## config.mk

```make
export PLATFORM = asap7
export DESIGN_NAME = pipe_ctrl
export DESIGN_NICKNAME = d
export VERILOG_FILES = /design/src/rtl/pipe_ctrl.sv
export SDC_FILE = /design/constraint.sdc
export NUM_CORES = 1
export LEC_CHECK = 0
export BUFFER_PORTS_ARGS = -buffer_cell BUFx2_ASAP7_75t_R
export CORE_AREA = 1 1 10.9 11.1
export CORNER = WC
export DETAILED_ROUTE_END_ITERATION = 6
export DIE_AREA = 0 0 11.9 12.1
export PLACE_DENSITY_LB_ADDON = 0.05
export SETUP_SLACK_MARGIN = 2.0
export SYNTH_ARGS = -nofsm -noshare
export SYNTH_HDL_FRONTEND = slang
export SYNTH_SLANG_ARGS = --single-unit
```

## constraint.sdc

```tcl
# times in ps, capacitances in fF
create_clock -name clk -period 740 [get_ports clk]
set_input_delay 37 -clock clk [delete_from_list [all_inputs] [get_ports clk]]
set_output_delay 37 -clock clk [all_outputs]
set_load 1 [all_outputs]
```

## src/rtl/pipe_ctrl.sv

```systemverilog
// Pipeline sequencing controller: arbitrates jump, multi-cycle, load-use and bus-hold
// requests into per-stage hold flags and a PC redirect, with a multi-cycle watchdog.
module pipe_ctrl #(
    parameter int unsigned MC_TIMEOUT  = 64,
    parameter int unsigned STALL_CNT_W = 32
) (
    input  logic                   clk,
    input  logic                   rst,
    input  logic                   jump_flag_i,
    input  logic [31:0]            jump_addr_i,
    input  logic                   mc_start_i,
    input  logic                   mc_done_i,
    input  logic                   ld_hazard_i,
    input  logic                   ext_hold_i,
    output logic                   hold_pc_o,
    output logic                   hold_if_id_o,
    output logic                   hold_id_ex_o,
    output logic                   jump_flag_o,
    output logic [31:0]            jump_addr_o,
    output logic                   misalign_o,
    output logic                   mc_timeout_o,
    output logic [STALL_CNT_W-1:0] stall_cnt_o,
    output logic [1:0]             state_o
);

    localparam int unsigned WdW = $clog2(MC_TIMEOUT);
    localparam logic [WdW-1:0] WdLast = WdW'(MC_TIMEOUT - 1);

    typedef enum logic [1:0] {
        StRun      = 2'd0,
        StMcWait   = 2'd1,
        StRedirect = 2'd2
    } state_e;

    state_e                 state_q, state_d;
    logic [WdW-1:0]         wd_q, wd_d;
    logic [STALL_CNT_W-1:0] stall_q;

    logic hpc, hif, hie, jmp, tmo;

    always_comb begin
        state_d = state_q;
        wd_d    = wd_q;
        hpc     = 1'b0;
        hif     = 1'b0;
        hie     = 1'b0;
        jmp     = 1'b0;
        tmo     = 1'b0;
        case (state_q)
            StMcWait: begin
                wd_d = wd_q + 1'b1;
                if (mc_done_i) begin
                    // Done releases the pipe; a simultaneous jump is handled as in RUN
                    if (jump_flag_i) begin
                        jmp     = 1'b1;
                        hif     = 1'b1;
                        hie     = 1'b1;
                        state_d = StRedirect;
                    end else begin
                        state_d = StRun;
                    end
                end else begin
                    hpc = 1'b1;
                    hif = 1'b1;
                    hie = 1'b1;
                    if (wd_q == WdLast) begin
                        tmo     = 1'b1;
                        state_d = StRun;
                    end
                end
            end
            StRedirect: begin
                // Squash the stale word fetched before the redirect landed
                hif     = 1'b1;
                hpc     = ext_hold_i;
                state_d = StRun;
            end
            default: begin
                state_d = StRun;
                if (jump_flag_i) begin
                    jmp     = 1'b1;
                    hif     = 1'b1;
                    hie     = 1'b1;
                    state_d = StRedirect;
                end else if (mc_start_i) begin
                    hpc     = 1'b1;
                    hif     = 1'b1;
                    hie     = 1'b1;
                    wd_d    = '0;
                    state_d = StMcWait;
                end else if (ld_hazard_i || ext_hold_i) begin
                    hpc = 1'b1;
                    hif = 1'b1;
                end
            end
        endcase
    end

    // Combinational outputs are forced low while reset is asserted
    assign hold_pc_o    = rst & hpc;
    assign hold_if_id_o = rst & hif;
    assign hold_id_ex_o = rst & hie;
    assign jump_flag_o  = rst & jmp;
    assign jump_addr_o  = (rst && jmp) ? {jump_addr_i[31:2], 2'b00} : 32'h0;
    assign misalign_o   = rst & jmp & (|jump_addr_i[1:0]);
    assign mc_timeout_o = rst & tmo;
    assign stall_cnt_o  = stall_q;
    assign state_o      = state_q;

    always_ff @(posedge clk or negedge rst) begin
        if (!rst) begin
            state_q <= StRun;
            wd_q    <= '0;
            stall_q <= '0;
        end else begin
            state_q <= state_d;
            wd_q    <= wd_d;
            if (hold_pc_o && (stall_q != '1)) begin
                stall_q <= stall_q + 1'b1;
            end
        end
    end

endmodule

```

==> results of run 1 <==
-- registers in the layout, indices dropped and copies added, names as in the netlist --
signal,count
stall_cnt_o,32
wd_q,6
state_o,2
-- worst max-delay path, delay by kind of cell, from the launching register on --
kind,cells,cell delay [ps]
simple gates,3,272
flops,1,154
buf+inv,2,78
-- worst paths after layout --
path	startpoint	end	depth (start not counted)
min in group clk	jump_flag_i	state_o[1]	4
hold / removal	rst	stall_cnt_o[30]	3
setup / recovery	state_o[1]	jump_addr_o[22]	5
hold reg to reg	stall_cnt_o[31]	stall_cnt_o[31]	1
setup reg to reg	stall_cnt_o[0]	stall_cnt_o[27]	6
max in group asynchronous	rst	stall_cnt_o[1]	3
-- metal layers --
layer,track usage,wire length (µm),up-vias
M1,-,-,1224
M2,0.1720,354,1651
M3,0.1433,423,192
M4,0.03103,99,60
M5,0.02644,36,0
M6,0,0,0
M7,0,0,-
-- layout by cell type (no fill, tap or decap), types with 2 or more instances in the layout --
cell / count
AND2x2: 34
AND3x1: 4
AO21x1: 7
AO31x2: 2
AOI21x1: 4
AOI22x1: 6
BUFx10: 2
BUFx2: 119
DFFASRHQNx1: 40
INVx1: 45
INVx2: 2
MAJx2: 2
NAND2x1: 4
NOR2x1: 4
NOR3x1: 5
OA21x2: 15
OA22x2: 2
OAI21x1: 5
OR2x2: 6
OR3x1: 19
OR4x1: 22
OR4x2: 12
OR5x1: 8
OR5x2: 2
TIEHIx1: 40
TIELOx1: 2
XNOR2x2: 14
-- metrics by stage --
step / util / setup slack [ps] / hold slack (ps) / area, µm²
3_3_place_gp: 0.5013 / 186.1 / 58.77 / 49.22
2_1_floorplan: - / 249.2 / 8.752 / 40.01
5_1_grt: 0.5132 / 74.88 / 10.01 / 50.39
3_5_place_dp: 0.5013 / 177.8 / 59.29 / 49.22
6_report: 0.5132 / 113.9 / 9.328 / 50.39
4_1_cts: 0.5125 / 105.1 / 3.749 / 50.32
-- power by group --
part | leakage (nW) | total [W] | internal, W | switching [W]
clock network | 16.5 | 0.0000344 | 0.0000178 | 0.0000165
logic | 429 | 0.0000737 | 0.0000393 | 0.0000339
registers | 98.1 | 0.0000668 | 0.0000547 | 0.0000120
total | 544 | 0.000175 | 0.000112 | 0.0000625
-- area by class of cell --
class                   count  area (µm²)  area share
clock buffers               8      0.9477     0.01881
inverters                  47       2.085     0.04138
tie cells                  42       1.837     0.03646
flip-flops and latches     40       15.16      0.3009
well taps                  74       2.158     0.04282
repair buffers            114       8.311      0.1649
multi-input cells         182       19.89      0.3947
-- logic make-up (layout without fill, tap and decap cells) --
kind of cell    after synthesis  in the layout  synth area share
compound gates               42             42            0.1292
xor+xnor                     16             16           0.06745
fa+ha+maj                     2              2          0.006860
buf+inv                      58            169           0.08155
flops                        40             40            0.3963
other cells                   2             42          0.002287
simple gates                122            122            0.3163
-- what timing repair did --
action / in CTS / in global routing
endpoints found under the hold margin: 12 / 1
hold buffers: 2 / 1
setup endpoints to repair: 0 / 0
==> flow_summary_export.csv, run 1 <==
group,metric,value,unit
logic_synthesis,synthesis.area,38.26,µm²
worst_setup_path,worstPathRequired,703,ps
power_and_ir_drop,p_total,0.0001748,W
layout,fin_cells,507,
place,io_buffers,108,
layout,nFillCells,576,
place,dp_hpwl,714.3,µm
cts,postCtsSetupRepairBufs,0,
layout,syn2layout_area_growth,31.71,%
grt,grt_max_degree,33,
place,dpl.cell_count,496,
layout,fin_nets,471,
run_status,status,"finished, final reports clean",
detailed_routing,ant_nets,0,
worst_setup_path,crit_path_max_fanout,32,
detailed_routing,wl_per_cell,1.803,µm
detailed_routing,first_pass_iters,4,
grt,grt_overflow,0,
place,routabilityCongestion,0.5622,
die,io_pins,111,
logic_synthesis,synth_seq_area_share,0.3963,
logic_synthesis,ys_top_cells_by_count,"INVx1, DFFASRHQNx1, AND2x2",
detailed_routing,drcViolationCount,0,
cts,clk_pin_slew,60,ps
worst_setup_path,r2r_slack,167,ps
worst_setup_path,slowest_delay,156,ps
logic_synthesis,yosys.area.top_type,"DFFASRHQNx1",
worst_setup_path,critPathSlowestCell,"AND3x1",
sta,fin_tns_setup,0,ps
sta,timing.final.max_slew_violations,0,
logic_synthesis,synth_cells,282,
logic_synthesis,ys.warnings.count,1,
logic_synthesis,async_flop_share,1.000,
sta,setup_violations,0,
logic_synthesis,netlist.area_leader.share,0.3963,
sta,max_freq,1597,MHz
logic_synthesis,ys_ff_latch,40,
detailed_routing,via_per_inst,6.168,
die,start_util,0.3897,
die,die_h,12.10,µm
cts,htreeDepth,2,
sta,clock_skew,9.278,ps
flow_run,maxCapViolCount,0,
cts,cts_sinks,40,
grt,track_usage,0.07561,
cts,ctsResizeCount,0,
layout,antennaDiodeCount,0,
grt,grt_pass1_vias,2975,
layout,drive_gt1_frac,0.4988,
sta,worstMarginPinSlew,281.3,ps
power_and_ir_drop,leakage,544.1,nW
worst_setup_path,crit_arrival,589,ps
die,core,98.18,µm²
cts,clk_latency,83,ps
die,num_rows,37,
sta,finalHoldViolations,0,
cts,cts_buffers,5,
logic_synthesis,synth_cell_types,34,
power_and_ir_drop,power.density_cell_area,3469,nW/µm²
worst_setup_path,cp-start-kind,"flop",
detailed_routing,vias,3127,
cts,cts_buffer_depth,2,
power_and_ir_drop,ir_worst_vdd,0.001218,V
cts,cts_root_buf,"BUFx2",
sta,rsz0062_at_grt,"no",
sta,period_minus_slack,626.1,ps
sta,fin_crit_sh,0.8460,
sta,maxSlewHeadroom,0.1210,
worst_setup_path,cp_cell_sequence,"INVx2 -> OR3x1 -> AND3x1 -> AND2x2 -> BUFx2",
grt,grt_first_pass_wirelength,1413,µm
detailed_routing,drt_iter0_drc,64,
worst_setup_path,endpoint_kind,"output port",
die,dieArea,144.0,µm²
logic_synthesis,synth-main-ff-cell,"DFFASRHQNx1",
worst_setup_path,critical_path_class,"flop to output port",
detailed_routing,wirelength,914,µm
logic_synthesis,synthTopCellsByArea,"DFFASRHQNx1, AND2x2, OR4x1",
logic_synthesis,yosysMostFrequentCell,"INVx1",
logic_synthesis,avgSynthCellArea,0.1357,µm²
hold_path,hp-class,"input port to async pin",
cts,cts_tree,"done",
die,fp.dieW,11.90,µm
(Power assumes the default switching activity.)
==> run 2: changes to the inputs <==
Clock period 740 ps to 610 ps, I/O delays scaled along.
==> run 2 against run 1 <==
Register-to-register slack worse by 100 ps. Total power is 17% higher. Via count is 2.4% higher. Clock power fell by 2%. Die area unchanged. Cell area stayed put. Sequential cell count did not move. Sequential power is 21% higher. Largest power group unchanged.
==> flow_summary_export.csv, run 2 (same netlist as run 1, synthesis figures left out) <==
group,metric,value,unit
worst_setup_path,r2r_slack,64,ps
sta,maxSlewHeadroom,0.4243,
die,io_pins,111,
detailed_routing,drcViolationCount,0,
detailed_routing,wirelength,919,µm
worst_setup_path,worstRegToRegCells,5,
cts,clk_latency,83,ps
worst_setup_path,crit_arrival,544,ps
place,dp_slack,70.37,ps
worst_setup_path,critical_path_class,"flop to output port",
cts,cts_buffer_depth,2,
sta,fin_tns_setup,0,ps
cts,cts_tree,"done",
grt,grt_overflow,0,
worst_setup_path,cp_cell_sequence,"INVx1 -> BUFx2 -> OA21x2 -> AND3x1 -> BUFx2 -> AND2x2 -> BUFx2",
flow_run,maxCapViolCount,0,
detailed_routing,ant_nets,0,
layout,multi_input_area,19.89,µm²
place,dp_hpwl,705.9,µm
worst_setup_path,critical_path.top_delay_family,"buffers and inverters",
detailed_routing,vias,3201,
grt,track_usage,0.07663,
worst_setup_path,rr_startpoint,"stall_cnt_o[0]",
worst_setup_path,endpoint_kind,"output port",
die,core,98.18,µm²
worst_setup_path,crit_path_max_fanout,32,
die,die_h,12.10,µm
place,routabilityCongestion,0.5604,
layout,antennaDiodeCount,0,
run_status,status,"finished, final reports clean",
cts,cts_root_buf,"BUFx2",
worst_setup_path,worstPathRequired,580,ps
layout,post-route-cell-area,50.39,µm²
detailed_routing,via_per_inst,6.276,
worst_setup_path,cp-start-kind,"flop",
place,placed_area,49.46,µm²
cts,clk_pin_slew,62,ps
sta,worstMarginPinSlew,184.2,ps
detailed_routing,drt_iter0_drc,63,
detailed_routing,wl_per_cell,1.802,µm
detailed_routing,first_pass_iters,2,
sta,finalHoldViolations,0,
place,io_buffers,108,
worst_setup_path,critPathSlowestCell,"DFFASRHQNx1",
grt,grt_pass1_vias,2973,
sta,finalWorstSetupSlack,35.45,ps
worst_setup_path,slowest_delay,132,ps
place,dpl.cell_count,499,
sta,timing.final.max_slew_violations,0,
cts,htreeDepth,2,
layout,syn2layout_area_growth,31.71,%
worst_setup_path,cpMostUsedCell,"BUFx2",
sta,setup_violations,0,
cts,cts_sinks,40,
die,start_util,0.3897,
power_and_ir_drop,power.density_cell_area,4064,nW/µm²
die,num_rows,37,
cts,cts_buffers,5,
worst_setup_path,timing.rr.end,"stall_cnt_o[29]",
power_and_ir_drop,p_total,0.0002048,W
grt,grt_first_pass_wirelength,1430,µm
sta,clock_skew,10.11,ps
sta,rsz0062_at_grt,"no",
layout,largest_register_ffs,32,
layout,fin_nets,474,
hold_path,hp-class,"input port to async pin",
layout,mostFrequentLayoutCells,"BUFx2, INVx1, DFFASRHQNx1, TIEHIx1, AND2x2",
power_and_ir_drop,ir_worst_vdd,0.001485,V
grt,grt_max_degree,33,
sta,period_minus_slack,574.6,ps
sta,fin_crit_sh,0.9419,
layout,fin_cells,510,
layout,nFillCells,590,
die,dieArea,144.0,µm²
layout,drive_gt1_frac,0.5023,
worst_setup_path,cp_num_buf_inv,4,
power_and_ir_drop,leakage,545.9,nW
cts,ctsResizeCount,0,
sta,max_freq,1740,MHz
layout,final_common_cell,"BUFx2",
layout,register_area,15.16,µm²
die,fp.dieW,11.90,µm
-- run 2: routing by layer --
metal	wire length, µm	GRT usage	share of wire
M6	0	0	0
M2	356	0.1767	0.39
M7	0	0	0
M5	44	0.02615	0.048
M3	421	0.1448	0.46
M4	98	0.03046	0.11
-- run 2: worst max-delay path by stage --
stage	startpoint	slack (ps)	cells past startpoint	endpoint
2_1_floorplan	stall_cnt_o[0]	119	6	stall_cnt_o[26]
3_3_place_gp	stall_cnt_o[0]	77	5	stall_cnt_o[29]
3_5_place_dp	stall_cnt_o[0]	70	5	stall_cnt_o[29]
4_1_cts	state_o[0]	30	7	jump_addr_o[10]
5_1_grt	state_o[0]	3	7	jump_addr_o[17]
6_report	state_o[0]	35	7	jump_addr_o[30]
-- run 2: cell type report --
cell class	count	share of cell area
Tap cell	74	0.04282
Tie cell	42	0.03646
Timing Repair Buffer	117	0.1696
Inverter	47	0.04138
Sequential cell	40	0.3009
Clock inverter	1	0.001447
Multi-Input combinational cell	182	0.3947
Clock buffer	7	0.01273
-- run 2: worst register-to-register path, stage delays in order (launching register included) --
cell	delay, ps
DFFASRHQNx1	129
OR4x2	98
OR5x1	129
OR4x1	78
OR4x1	64
AOI22x1	23
-- run 2: power breakdown --
group          switching (W)  internal [W]
registers          0.0000147     0.0000663
clock network      0.0000201     0.0000138
logic              0.0000414     0.0000480
-- run 2: stage by stage --
step	utilization	hold slack, ps
after floorplan	-	2.252
final	0.5132	6.557
after global routing	0.5132	8.710
after CTS	0.5132	7.318
after global placement	0.5037	54.28
after detailed placement	0.5037	54.54
-- run 2: timing repair --
item,CTS,global route
hold endpoints to repair,16,0
setup buffers,0,0
hold buffers,3,0
==> run 3: changes to the inputs <==
Settings changed: PLACE_DENSITY_LB_ADDON 0.05 to 0.3.
==> run 3 against run 2 <==
Clock power is 22% higher. Total power is 4.3% higher. Worst hold slack better by 1.0 ps. Clock-buffer cell count is 1 higher. Sequential share of layout area is 0.14 points lower. Critical path depth stayed put. Non-clock buffer count is 1 lower. Routed wire length is 2.1% higher. Die area stayed put. Sequential cell count stayed put. Critical path type unchanged. Largest power group unchanged.
==> flow_summary_export.csv, run 3 (same netlist as run 1, synthesis figures left out) <==
group,metric,value,unit
detailed_routing,wl_per_cell,1.843,µm
sta,clock_skew,8.544,ps
die,dieArea,144.0,µm²
cts,postCtsSetupRepairBufs,0,
layout,nFillCells,566,
sta,period_minus_slack,579.4,ps
detailed_routing,vias,3239,
grt,grt_pass1_vias,3045,
cts,cts_sinks,40,
grt,grt_overflow,0,
detailed_routing,drt_iter0_drc,99,
power_and_ir_drop,ir_worst_vdd,0.001676,V
flow_run,maxCapViolCount,0,
cts,htreeDepth,2,
sta,timing.final.max_slew_violations,0,
sta,fin_tns_setup,0,ps
cts,clk_latency,80,ps
die,num_rows,37,
detailed_routing,wirelength,938,µm
layout,drive_gt1_frac,0.5011,
layout,final_common_cell,"BUFx2",
sta,worstMarginPinSlew,196.2,ps
worst_setup_path,crit_arrival,549,ps
die,fp.dieW,11.90,µm
layout,post-route-cell-area,50.62,µm²
sta,rsz0062_at_grt,"no",
power_and_ir_drop,leakage,555.6,nW
sta,setup_violations,0,
detailed_routing,via_per_inst,6.363,
layout,multi_input_area,19.89,µm²
cts,ctsResizeCount,0,
layout,finalCoreUtilization,0.5156,
layout,fin_cells,509,
layout,largest_register_ffs,32,
grt,grt_max_degree,43,
worst_setup_path,crit_path_max_fanout,32,
detailed_routing,first_pass_iters,3,
layout,register_area,15.16,µm²
sta,max_freq,1726,MHz
place,placed_area,49.67,µm²
die,core,98.18,µm²
worst_setup_path,worstPathRequired,580,ps
layout,mostFrequentLayoutCells,"BUFx2, INVx1, DFFASRHQNx1, TIEHIx1, AND2x2",
sta,maxSlewHeadroom,0.3869,
die,io_pins,111,
hold_path,hp-class,"input port to flop",
cts,hold_buffers,0,
sta,fin_crit_sh,0.9499,
detailed_routing,drcViolationCount,0,
cts,cts_root_buf,"BUFx2",
place,routabilityCongestion,0.5465,
die,die_h,12.10,µm
layout,antennaDiodeCount,0,
layout,syn2layout_area_growth,32.32,%
sta,whs,7.553,ps
sta,finalHoldViolations,0,
worst_setup_path,critical_path_class,"flop to output port",
run_status,status,"finished, final reports clean",
detailed_routing,ant_nets,0,
grt,track_usage,0.07848,
cts,cts_buffers,5,
place,dp_hpwl,747.5,µm
place,io_buffers,108,
cts,clk_pin_slew,54,ps
worst_setup_path,cp-start-kind,"flop",
layout,fin_nets,473,
grt,grt_first_pass_wirelength,1464,µm
place,dpl.cell_count,501,
power_and_ir_drop,power.density_cell_area,4221,nW/µm²
die,start_util,0.3897,
cts,cts_buffer_depth,2,
worst_setup_path,endpoint_kind,"output port",
cts,cts_tree,"done",
## run 3: cell count changes in the layout (fill, tap and decap cells not counted)
cell | previous run | this run
BUFx6f | 0 | 1
INVx3 | 1 | 0
BUFx8 | 0 | 1
BUFx10 | 1 | 2
BUFx2 | 122 | 119
## run 3: layer usage
metal	GRT usage	wire, µm
M5	0.03894	76
M4	0.02363	79
M6	0	0
M3	0.1494	442
M2	0.1751	339
M7	0	0
## run 3: final timing paths
kind / from / to / slack, ps / cells past startpoint
hold / removal: jump_flag_i / state_o[1] / 8 / 3
setup / recovery: state_o[0] / jump_addr_o[4] / 31 / 7
hold reg to reg: stall_cnt_o[31] / stall_cnt_o[31] / 86 / 1
min in group asynchronous: rst / stall_cnt_o[8] / 10 / 2
max in group asynchronous: rst / stall_cnt_o[7] / 539 / 2
setup reg to reg: state_o[1] / stall_cnt_o[0] / 85 / 6
## run 3: area by class of cell
| class | instances | share of cell area |
|---|---|---|
| Clock buffer | 8 | 0.01872 |
| Inverter | 47 | 0.04119 |
| Multi-Input combinational cell | 182 | 0.3929 |
| Sequential cell | 40 | 0.2995 |
| Tap cell | 74 | 0.04263 |
| Tie cell | 42 | 0.03629 |
| Timing Repair Buffer | 116 | 0.1688 |
## run 3: worst max-delay path, cell delays in order, from the launching register on
cell         delay, ps
DFFASRHQNx1        132
INVx1               34
BUFx2               49
OA21x2              42
AND3x1              36
BUFx2               85
AND2x2              57
BUFx2               30
## run 3: power breakdown
part	leakage, nW	internal (W)	switching, W	total (W)
Sequential	98.1	0.0000663	0.0000139	0.0000803
Clock	16.5	0.0000216	0.0000197	0.0000413
Combinational	441	0.0000485	0.0000431	0.0000920
Total	556	0.000136	0.0000766	0.000214
## run 3: per-stage QoR
| stage | power, W | setup WS (ps) |
|---|---|---|
| floorplan | 0.0001461 | 119.2 |
| global placement | 0.0001731 | 98.49 |
| detailed placement | 0.0001744 | 92.06 |
| CTS | 0.0002152 | 33.60 |
| global route | 0.0002224 | 4.448 |
| finish | 0.0002137 | 30.56 |
